--- src/rtl/store_buffer_if.sv ---
// Bundle of pipeline store/load, memory write and occupancy signals around the store buffer.
// master = pipeline/memory side driving requests and acks; slave = the store buffer itself.
interface store_buffer_if #(
  parameter int DATA_W = 32,
  parameter int ADDR_W = 32,
  parameter int DEPTH  = 4
);
  localparam int NB    = DATA_W / 8;
  localparam int CNT_W = $clog2(DEPTH) + 1;

  logic              stValid;
  logic [1:0]        stSize;
  logic [ADDR_W-1:0] stAddr;
  logic [DATA_W-1:0] stData;
  logic              stReady;
  logic              stAdes;

  logic              ldValid;
  logic [ADDR_W-1:0] ldAddr;
  logic              ldHazard;

  logic              memReq;
  logic [ADDR_W-1:0] memAddr;
  logic [DATA_W-1:0] memWdata;
  logic [NB-1:0]     memWen;
  logic              memAck;

  logic [CNT_W-1:0]  sbCount;

  modport master (
    output stValid, stSize, stAddr, stData, ldValid, ldAddr, memAck,
    input  stReady, stAdes, ldHazard, memReq, memAddr, memWdata, memWen, sbCount
  );

  modport slave (
    input  stValid, stSize, stAddr, stData, ldValid, ldAddr, memAck,
    output stReady, stAdes, ldHazard, memReq, memAddr, memWdata, memWen, sbCount
  );
endinterface

--- src/rtl/store_buffer.sv ---
// Store buffer: decodes stores into byte-lane writes, queues them in a FIFO and drains them to memory.
// Define LOAD_HAZARD_EN to build the load-vs-pending-store alias detector; otherwise ldHazard is 0.
module store_buffer #(
  parameter int DATA_W = 32,
  parameter int ADDR_W = 32,
  parameter int DEPTH  = 4
) (
  input  logic           clk,
  input  logic           rst,
  store_buffer_if.slave  sb
);
  localparam int NB    = DATA_W / 8;
  localparam int OFF   = $clog2(NB);
  localparam int PTR_W = $clog2(DEPTH);
  localparam int CNT_W = PTR_W + 1;

  logic [OFF-1:0]    offset;
  logic [NB-1:0]     decWen;
  logic [DATA_W-1:0] decWdata;
  logic              misaligned;

  logic [ADDR_W-1:0] addrQ [DEPTH];
  logic [DATA_W-1:0] dataQ [DEPTH];
  logic [NB-1:0]     wenQ  [DEPTH];

  logic [PTR_W-1:0]  wrPtr;
  logic [PTR_W-1:0]  rdPtr;
  logic [CNT_W-1:0]  count;

  logic stReady;
  logic stAdes;
  logic memReq;
  logic enq;
  logic pop;
  logic hazard;

  assign offset = sb.stAddr[OFF-1:0];

  // Narrow data is replicated across every lane so memory just applies the byte enables.
  always_comb begin
    decWen     = '0;
    decWdata   = '0;
    misaligned = 1'b0;
    case (sb.stSize)
      2'b00: begin
        decWen   = NB'(1) << offset;
        decWdata = {NB{sb.stData[7:0]}};
      end
      2'b01: begin
        decWen     = NB'(2'b11) << offset;
        decWdata   = {(NB/2){sb.stData[15:0]}};
        misaligned = offset[0];
      end
      2'b10: begin
        decWen     = NB'(4'hF) << offset;
        decWdata   = {(NB/4){sb.stData[31:0]}};
        misaligned = (offset[1:0] != 2'b00);
      end
      default: begin
        decWen     = '1;
        decWdata   = sb.stData;
        misaligned = (DATA_W != 64) || (offset != '0);
      end
    endcase
  end

  assign stAdes  = sb.stValid && misaligned;
  assign stReady = (count != CNT_W'(DEPTH));
  assign memReq  = (count != '0);
  assign enq     = sb.stValid && stReady && !stAdes;
  assign pop     = memReq && sb.memAck;

  always_ff @(posedge clk) begin
    if (rst) begin
      wrPtr <= '0;
      rdPtr <= '0;
      count <= '0;
    end else begin
      if (enq) wrPtr <= wrPtr + PTR_W'(1);
      if (pop) rdPtr <= rdPtr + PTR_W'(1);
      case ({enq, pop})
        2'b10:   count <= count + CNT_W'(1);
        2'b01:   count <= count - CNT_W'(1);
        default: count <= count;
      endcase
    end
  end

  // Entry storage carries no reset; occupancy is tracked solely by the pointers and count.
  always_ff @(posedge clk) begin
    if (enq && !rst) begin
      addrQ[wrPtr] <= {sb.stAddr[ADDR_W-1:OFF], OFF'(0)};
      dataQ[wrPtr] <= decWdata;
      wenQ[wrPtr]  <= decWen;
    end
  end

`ifdef LOAD_HAZARD_EN
  logic [PTR_W-1:0] dist;
  logic             anyMatch;

  // An entry is live when its distance from the head is below the occupancy count.
  always_comb begin
    anyMatch = 1'b0;
    dist     = '0;
    for (int i = 0; i < DEPTH; i++) begin
      dist = PTR_W'(i) - rdPtr;
      if (({1'b0, dist} < count) &&
          (addrQ[i][ADDR_W-1:OFF] == sb.ldAddr[ADDR_W-1:OFF]))
        anyMatch = 1'b1;
    end
  end

  assign hazard = sb.ldValid && anyMatch;
`else
  logic unusedLd;
  assign unusedLd = ^{sb.ldValid, sb.ldAddr};
  assign hazard   = 1'b0;
`endif

  assign sb.stReady  = stReady;
  assign sb.stAdes   = stAdes;
  assign sb.ldHazard = hazard;
  assign sb.memReq   = memReq;
  assign sb.memAddr  = memReq ? addrQ[rdPtr] : '0;
  assign sb.memWdata = memReq ? dataQ[rdPtr] : '0;
  assign sb.memWen   = memReq ? wenQ[rdPtr]  : '0;
  assign sb.sbCount  = count;
endmodule
--- src/flat_wrapper.sv ---
// flat-port wrapper written by rule: the top's interface ports become plain ports
module store_buffer_flat 
#(
  parameter int DATA_W = 32,
  parameter int ADDR_W = 32,
  parameter int DEPTH  = 4
)
  (clk, rst, sb_stValid, sb_stSize, sb_stAddr, sb_stData, sb_ldValid, sb_ldAddr, sb_memAck, sb_stReady, sb_stAdes, sb_ldHazard, sb_memReq, sb_memAddr, sb_memWdata, sb_memWen, sb_sbCount);
  store_buffer_if #(.DATA_W(DATA_W), .ADDR_W(ADDR_W), .DEPTH(DEPTH)) sb_i ();
  input  logic clk;
  input  logic rst;
  input wire logic [$bits(sb_i.stValid)-1:0] sb_stValid;
  input wire logic [$bits(sb_i.stSize)-1:0] sb_stSize;
  input wire logic [$bits(sb_i.stAddr)-1:0] sb_stAddr;
  input wire logic [$bits(sb_i.stData)-1:0] sb_stData;
  input wire logic [$bits(sb_i.ldValid)-1:0] sb_ldValid;
  input wire logic [$bits(sb_i.ldAddr)-1:0] sb_ldAddr;
  input wire logic [$bits(sb_i.memAck)-1:0] sb_memAck;
  output wire logic [$bits(sb_i.stReady)-1:0] sb_stReady;
  output wire logic [$bits(sb_i.stAdes)-1:0] sb_stAdes;
  output wire logic [$bits(sb_i.ldHazard)-1:0] sb_ldHazard;
  output wire logic [$bits(sb_i.memReq)-1:0] sb_memReq;
  output wire logic [$bits(sb_i.memAddr)-1:0] sb_memAddr;
  output wire logic [$bits(sb_i.memWdata)-1:0] sb_memWdata;
  output wire logic [$bits(sb_i.memWen)-1:0] sb_memWen;
  output wire logic [$bits(sb_i.sbCount)-1:0] sb_sbCount;
  assign sb_i.stValid = sb_stValid;
  assign sb_i.stSize = sb_stSize;
  assign sb_i.stAddr = sb_stAddr;
  assign sb_i.stData = sb_stData;
  assign sb_i.ldValid = sb_ldValid;
  assign sb_i.ldAddr = sb_ldAddr;
  assign sb_i.memAck = sb_memAck;
  assign sb_stReady = sb_i.stReady;
  assign sb_stAdes = sb_i.stAdes;
  assign sb_ldHazard = sb_i.ldHazard;
  assign sb_memReq = sb_i.memReq;
  assign sb_memAddr = sb_i.memAddr;
  assign sb_memWdata = sb_i.memWdata;
  assign sb_memWen = sb_i.memWen;
  assign sb_sbCount = sb_i.sbCount;
  store_buffer #(.DATA_W(DATA_W), .ADDR_W(ADDR_W), .DEPTH(DEPTH)) u_core (.clk(clk), .rst(rst), .sb(sb_i));
endmodule
--- config.mk ---
export PLATFORM = ihp-sg13g2
export DESIGN_NAME = store_buffer_flat
export DESIGN_NICKNAME = d
export VERILOG_FILES = /design/src/rtl/store_buffer_if.sv /design/src/rtl/store_buffer.sv /design/src/flat_wrapper.sv
export SDC_FILE = /design/constraint.sdc
export NUM_CORES = 1
export LEC_CHECK = 0
export ABC_AREA = 1
export BUFFER_PORTS_ARGS = -buffer_cell sg13g2_buf_2
export CAP_MARGIN = 30
export CORE_AREA = 20 20 227 230
export DETAILED_ROUTE_END_ITERATION = 8
export DIE_AREA = 0 0 247 250
export GPL_TIMING_DRIVEN = 0
export PLACE_DENSITY = 0.81
export SETUP_SLACK_MARGIN = 0.5
export SLEW_MARGIN = 0
export SYNTH_ARGS = -nofsm -noshare
export SYNTH_HDL_FRONTEND = slang
export SYNTH_SLANG_ARGS = --single-unit
--- constraint.sdc ---
create_clock -name clk -period 1.68 [get_ports clk]
set_clock_uncertainty 0.15 [all_clocks]
set_input_delay 0.084 -clock clk [delete_from_list [all_inputs] [get_ports clk]]
set_output_delay 0.084 -clock clk [all_outputs]
set_load 0.005 [all_outputs]
* Yosys cells after proc, flatten, opt, wreduce, memory -nomap -nowiden
Memory sizes are Yosys's and may differ from the RTL's. A register that Yosys moved wholly into a read port is not among the register bits. Cells that the tools add are included.
Cells by class: add/sub/neg operators 4, equality and inequality tests 5, shift-type cells 3, multiplexer cells 15, reduce and logical (&&, ||, !) cells 11
Operators by type and width (number):
- $mux W32 | 2
- $pmux W32 S2 | 1
- $mux W2 | 6
- $pmux W4 S3 | 1
- $pmux W3 S2 | 1
- $logic_and A1 B1 Y1 | 5
- $add A2 B1 Y2 const B | 2
- $eq A2 B1 Y1 const B | 2
- $eq A2 B2 Y1 const B | 2
- $mux W4 | 1
- $reduce_bool A2 Y1 | 2
- $shl A1 B2 Y4 const A | 1
- $shl A2 B2 Y4 const A | 1
- $shl A4 B2 Y4 const A | 1
- $add A3 B1 Y3 const B | 1
- $ne A3 B3 Y1 const B | 1
- $pmux W1 S3 | 1
- $reduce_bool A3 Y1 | 1
- $sub A3 B1 Y3 const B | 1
- $logic_not A1 Y1 | 2
- $logic_not A2 Y1 | 1
- $mux W1 | 2
Storage, ports and cells: flip-flop bits (word level) 7, memory bits (writable) 264, output and inout port bits 75, memories 3
Memories:
- u_core.dataQ | words 4, width 32, rd ports 1, clocked after Yosys merged registers in 1, write ports 1, RTL line store_buffer.sv:23 | logic [DATA_W-1:0] dataQ [DEPTH];
- u_core.addrQ | words 4, width 30, rd ports 1, clocked after Yosys merged registers in 1, write ports 1, RTL line store_buffer.sv:22 | logic [ADDR_W-1:0] addrQ [DEPTH];
- u_core.wenQ | words 4, width 4, rd ports 1, clocked after Yosys merged registers in 1, write ports 1, RTL line store_buffer.sv:24 | logic [NB-1:0] wenQ [DEPTH];

* Logic depth before layout (Yosys ltp)
Gate-level depths: netlist (run 1).
depth in word-level cells 8, gate-level depth with buffers 12, mapped depth without buffers 8

* Worst setup path before layout (run 1)
OpenSTA, ideal clock, no wires.
kind register to register, start point register u_core.count[0] (netlist: u_core.sb.sbCount[0]), end point memory u_core.dataQ[1][0], library setup time 0.127 ns, data arrival time 0.965 ns, setup slack 0.438 ns, cell stages (with the launch flop) 10, buffers on the path 3, period minus slack after synthesis 1.242 ns, cell sequence dfrbpq_1 > nor2_2 > a21oi_1 > nand2_2 > nor2_2 > nand3_1 > buf_4 > buf_16 > buf_8 > o21ai_1
Between the ends: word-level cells in the longest chain between the ends 6
Ends and longest elaborated chain:
- from (decl) | RTL line store_buffer.sv:28 | logic [CNT_W-1:0] count;
- from (signal assigned) | RTL line store_buffer.sv:82 | 2'b10: count <= count + CNT_W'(1);
- from (signal assigned) | RTL line store_buffer.sv:83 | 2'b01: count <= count - CNT_W'(1);
- from (signal assigned) | RTL line store_buffer.sv:84 | default: count <= count;
- $ne A3 B3 Y1 | RTL line store_buffer.sv:68 | assign stReady = (count != CNT_W'(DEPTH));
- $logic_and A1 B1 Y1 (2 in series) | RTL line store_buffer.sv:70 | assign enq = sb.stValid && stReady && !stAdes;
- $logic_and A1 B1 Y1 | RTL line store_buffer.sv:91 | if (enq && !rst) begin
- $mux W1 | RTL line store_buffer.sv:91
- $mux W1 (not written as such) | RTL line store_buffer.sv:93 | dataQ[wrPtr] <= decWdata;
- to (decl) | RTL line store_buffer.sv:23
No other way between the ends.

==> results.ini, run 1 <==
[run_status]
outcome=finished, violations left
failed_checks=negative setup slack

[detailed_routing]
drtIter0Drc=2137
via_per_inst=6.920
via_count=16221
drcViolationCount=0
drt_wl_total_um=91340
wl_per_cell_um=38.97
ant_nets=0
first_pass_iters=5

[floorplan]
fp.dieH_um=250
core_area_um2=42130
initial_utilization_pct=58.20
die-area_um2=61750
fp.dieW_um=247
ios=178
rows=54
tapCellCount=0

[global_routing]
grt_pass1_wl_um=103400
grt_start_max_net_pins=9
grt_use_metal2_pct=38.91
busiest_layer=Metal2
grt.metal4_usage_pct=1.975
antenna_found_initial=0
grt_pass1_vias=13485
grtUsagemetal3_pct=20.51
globalRouteOverflowTotal=0
grt.total_usage_pct=14.74

[critical_path]
cp-end-kind=output pin
critPathKind=reg2out
startpoint_type=flop
ff2ff_path_depth=14
arrival_ns=1.48
cp.required_ns=1.45
worstPathMaxFanout=8

[power]
peakVddDrop_mv=37.37
share_comb_of_total_power_pct=27.7
power_frac_clock_pct=26.2
p_sw_share_pct=26.78
p_sw_mw=6.281
seq_power_share_pct=46.1
p_leak_nw=763.6
powerDensity_nw_per_um2=627.1
intPower_mw=17.17

[worst_hold_path]
hold_depth=6
min_path_type=in2reg

[timing]
worst_slew_pin_slew_ns=0.5004
setup_viol=4
min_period_ns=1.715
fin_ws_ns=-0.03512
rsz0062_at_grt=true
finalSetupTns_ns=-0.06577
fin_crit_sh_pct=102.1
finalHoldViolations=0
fmax_ghz=0.5831
final_max_slew_viol_count=0
drv_fanout=0
relSlewSlack_pct=80.04
whs_ns=0.02928

[place]
dpl.hpwl_um=47770
portBuffers=138
dp_cells=2144
dpl-instance-area_um2=28570
gp_congestion=0.5341

[clocking]
max-clock-path-buffers=3
cts_buffers=44
path_clk_slew_ns=0.03
cts_sinks=273
clk_latency_ns=0.31
cts_tree=built
h-tree-depth=3
cts_root_buf=buf_8

[job]
maxCapViolations=0

[cells_and_area]
finish.instance_area_um2=37400
stdcell_count=2344
drive_gt1_share_pct=26.07
final_cell_mix=273 x tiehi, 268 x dfrbpq_1, 265 x o21ai_1
area_growth_pct=52.54
nets=2442
fillCellCount=969
mostFrequentLayoutCell=tiehi
antenna_cells=0

[synth]
avgSynthCellArea_um2=15.12
syn_area_um2=24520
synth_seq_cells=273
yosysTopAreaCell=dfrbpq_1
netlist_instances=1622
synth_area_leaders=dfrbpq_1 55%, a21oi_1 10%, o21ai_1 9.8%
synth_top_cell_area_share_pct=54.54
ys_seq_area_share_pct=54.54
synth_cell_types=23
ys.warnings.count=1

[through the flow]
step                util (%)  worst slack [ns]  total power, mW
floorplan                  -            0.4956            12.80
global placement       65.91           0.04567            14.34
detailed placement     67.81           -0.3451            14.75
CTS                    81.05            0.1015            22.13
global route           88.78          -0.09547            23.97
finish                 88.78          -0.03512            23.45
[power groups by stage]
stage	combinational, mW	sequential, mW	clock (mW)
2_1_floorplan	2.19	10.6	0
3_3_place_gp	3.68	10.7	0
3_5_place_dp	4.03	10.7	0
4_1_cts	5.56	10.7	5.92
5_1_grt	6.85	10.9	6.27
6_report	6.51	10.8	6.14
[logic make-up after synthesis]
kind of cell	Yosys count	share of synthesized area (%)
AND/OR/NAND/NOR	468	14.99
AO/OA/AOI/OAI	542	20.07
other	2	0.05920
XOR/XNOR	2	0.1184
flip-flops	273	54.54
buffers and inverters	335	10.22
[cells in the mapped netlist]
master	instances
a21oi_1	275
dfrbpq_1	273
o21ai_1	265
inv_1	213
nand2_1	201
nor2_1	123
nand2b_1	76
buf_1	55
nand3_1	54
buf_4	32
buf_2	24
buf_8	9
nor3_1	5
nand2_2	3
nor2_2	3
a22oi_1	2
nor2b_1	2
xnor2_1	2
buf_16	1
inv_2	1
nor3_2	1
tiehi	1
tielo	1
[path summary, 6_finish.rpt]
path,startpoint,slack [ns],end
worst max-delay path,flop,-0.04,sb_memAddr[10]
worst min-delay path,sb_stData[13],0.03,u_core.dataQ[1][13]
worst max register to register,u_core.sb.sbCount[1],-0.02,u_core.sb.sbCount[2]
worst min register to register,u_core.addrQ[0][21],0.14,u_core.addrQ[0][21]
[what timing repair did]
item / CTS / global route
setup buffers: 32 / 59
hold buffers: 58 / 0
endpoints found under the hold margin: 196 / 0
gates cloned: 0 / 0
setup endpoints to repair: 334 / 341
gates resized for setup: 383 / 280
pin swaps: 99 / 89
[critical path, stage by stage (launching register included)]
cell      delay (ns)
dfrbpq_2        0.19
buf_8           0.10
inv_16          0.04
buf_1           0.13
buf_4           0.14
a21oi_1         0.18
o21ai_1         0.18
a21oi_2         0.12
buf_2           0.10
[area by class of cell]
cell class                 instances  area, µm²  share of cell area, %
multi-input combinational       1012       9395                  25.12
inverter                         214       1212                  3.241
clock buffer                      50       2072                  5.540
timing repair buffer             397       6579                  17.59
clock inverter                     1      5.443                0.01455
sequential                       273      13380                  35.78
tie                              276       2003                  5.356
buffer                           121       2752                  7.359
[routing by layer]
metal / routed length (µm) / up-vias / share of wire (%)
Metal3: 32730 / 1927 / 36
Metal1: - / 6648 / -
Metal2: 40530 / 7561 / 44
Metal4: 17580 / 85 / 19
Metal5: 504 / - / 0.55
[flip-flops by register name, summed over array words and instances (netlist names), named ones only]
| name | cells |
|---|---|
| u_core.addrQ | 120 |
| u_core.sb.sbCount | 3 |
| u_core.wenQ | 16 |
| u_core.dataQ | 128 |
| u_core.wrPtr | 2 |
| u_core.rdPtr | 2 |
Note: power is estimated with default switching activity, not from simulation.
==> run 2, diff against run 1 <==
--- a/config.mk
+++ b/config.mk
@@ -14,6 +14,7 @@
 export GPL_TIMING_DRIVEN = 0
 export PLACE_DENSITY = 0.81
 export SETUP_SLACK_MARGIN = 0.5
+export SKIP_CTS_REPAIR_TIMING = 1
 export SLEW_MARGIN = 0
 export SYNTH_ARGS = -nofsm -noshare
 export SYNTH_HDL_FRONTEND = slang
==> results.ini, run 2 (synthesis results as in run 1) <==
[detailed_routing]
wl_per_cell_um=34.68
via_count=14964
drt_wl_total_um=79460
via_per_inst=6.532
drcViolationCount=0
first_pass_iters=5
ant_nets=0
drtIter0Drc=1562

[power]
share_comb_of_total_power_pct=27.3
p_leak_nw=795.8
powerDensity_nw_per_um2=651.9
seq_power_share_pct=46.5
p_sw_share_pct=25.59
p_sw_mw=5.918
power_frac_clock_pct=26.2
intPower_mw=17.21
peakVddDrop_mv=16.91

[critical_path]
cp-end-kind=flop
cp.required_ns=1.68
startpoint_type=flop
critPathKind=reg2reg
worstPathMaxFanout=8
r2r_setup_slack_ns=-0.08
reg2reg_from=u_core.sb.sbCount[0]
arrival_ns=1.76
r2r_end=u_core.addrQ[2][2]
ff2ff_path_depth=12

[job]
maxCapViolations=0

[cells_and_area]
mostFrequentLayoutCell=tiehi
top_regs=u_core.dataQ x128, u_core.addrQ x120, u_core.wenQ x16
antenna_cells=0
final_cell_mix=273 x tiehi, 268 x dfrbpq_1, 265 x o21ai_1
drive_gt1_share_pct=23.31
top_register=u_core.dataQ
finish.utilization_pct=84.19
area_growth_pct=44.66
largest_reg_flops=128
nets=2389
finish.instance_area_um2=35470

[floorplan]
core_area_um2=42130
initial_utilization_pct=58.20
fp.dieW_um=247
fp.dieH_um=250
tapCellCount=0
rows=54
ios=178
die-area_um2=61750

[global_routing]
antenna_found_initial=0
grt_pass1_vias=12537
grt.total_usage_pct=12.97
grt_start_max_net_pins=9
grt_pass1_wl_um=91910
globalRouteOverflowTotal=0

[clocking]
cts_tree=built
h-tree-depth=3
max-clock-path-buffers=3
cts_root_buf=buf_8
path_clk_slew_ns=0.03
cts_sinks=273
cts_buffers=44
clk_latency_ns=0.31

[timing]
relSlewSlack_pct=80.75
min_period_ns=1.756
rsz0062_at_grt=true
fin_crit_sh_pct=104.5
finalSetupTns_ns=-0.1157
whs_ns=-0.01094
setup_viol=3
fin_ws_ns=-0.07632
worst_slew_pin_slew_ns=0.4827
final_max_slew_viol_count=0
finalHoldViolations=1
fmax_ghz=0.5694
drv_fanout=0

[worst_hold_path]
hold_end=u_core.wrPtr[1]
min_path_type=in2reg
hold_depth=4
min_from=rst

[place]
dpl-instance-area_um2=28570
gp_congestion=0.5341
portBuffers=138
dpl.hpwl_um=47770

[run_status]
outcome=finished, violations left
failed_checks=negative hold slack, negative setup slack

run 2: changes by cell type in the layout (fill, tap and decap cells not counted), moves of 11 or more:
cell,delta
nand2_1,+31
nand2_2,-31
buf_16,-29
buf_8,-16
buf_4,+14
buf_1,-13
dlygate4sd3_1,-11
run 2: worst max-delay path by stage:
stage,start,endpoint
global route,u_core.sb.sbCount[0],u_core.addrQ[2][2]
finish,u_core.sb.sbCount[0],u_core.addrQ[2][2]
floorplan,u_core.sb.sbCount[0],u_core.dataQ[1][0]
global placement,flop,sb_memWdata[3]
detailed placement,u_core.sb.sbCount[0],u_core.wenQ[1][3]
CTS,flop,sb_memAddr[31]
run 2: area by class of cell:
class | count | area, µm²
buffer | 121 | 2422
clock buffer | 50 | 2072
clock inverter | 1 | 5.443
fill | 1297 | 6661
inverter | 214 | 1208
multi-input combinational | 1012 | 9212
sequential | 273 | 13380
tie | 276 | 2003
timing repair buffer | 344 | 5164
run 2: metal layers:
| layer | GRT usage [%] | up-vias | routed length, µm |
|---|---|---|---|
| Metal3 | 19.53 | 1352 | 29660 |
| Metal1 | - | 6509 | - |
| Metal4 | 0.7772 | 30 | 12000 |
| Metal2 | 33.27 | 7073 | 37550 |
| Metal5 | 0 | - | 247 |
run 2: power by group through the flow:
stage / Clock, mW / Combinational, mW / Sequential [mW]
2_1_floorplan: 0 / 2.19 / 10.6
4_1_cts: 5.92 / 4.08 / 10.7
5_1_grt: 6.24 / 6.69 / 10.8
3_5_place_dp: 0 / 4.03 / 10.7
3_3_place_gp: 0 / 3.68 / 10.7
6_report: 6.07 / 6.31 / 10.7
run 2: per-stage QoR:
step	cells	total power, mW	worst slack (ns)
final	2291	23.12	-0.07632
after global placement	2034	14.34	0.04567
after global routing	2291	23.74	-0.1341
after floorplan	1896	12.80	0.4956
after detailed placement	2144	14.75	-0.3451
after CTS	2195	20.66	-0.6596
run 2: worst max-delay path, stage by stage (launching register included):
cell      delay (ns)
dfrbpq_2        0.21
nor2_2          0.08
a21oi_2         0.07
nand2_2         0.08
nor3_2          0.15
buf_1           0.11
nand2_2         0.06
buf_8           0.09
buf_16          0.07
buf_16          0.08
buf_4           0.09
buf_2           0.15
o21ai_1         0.19
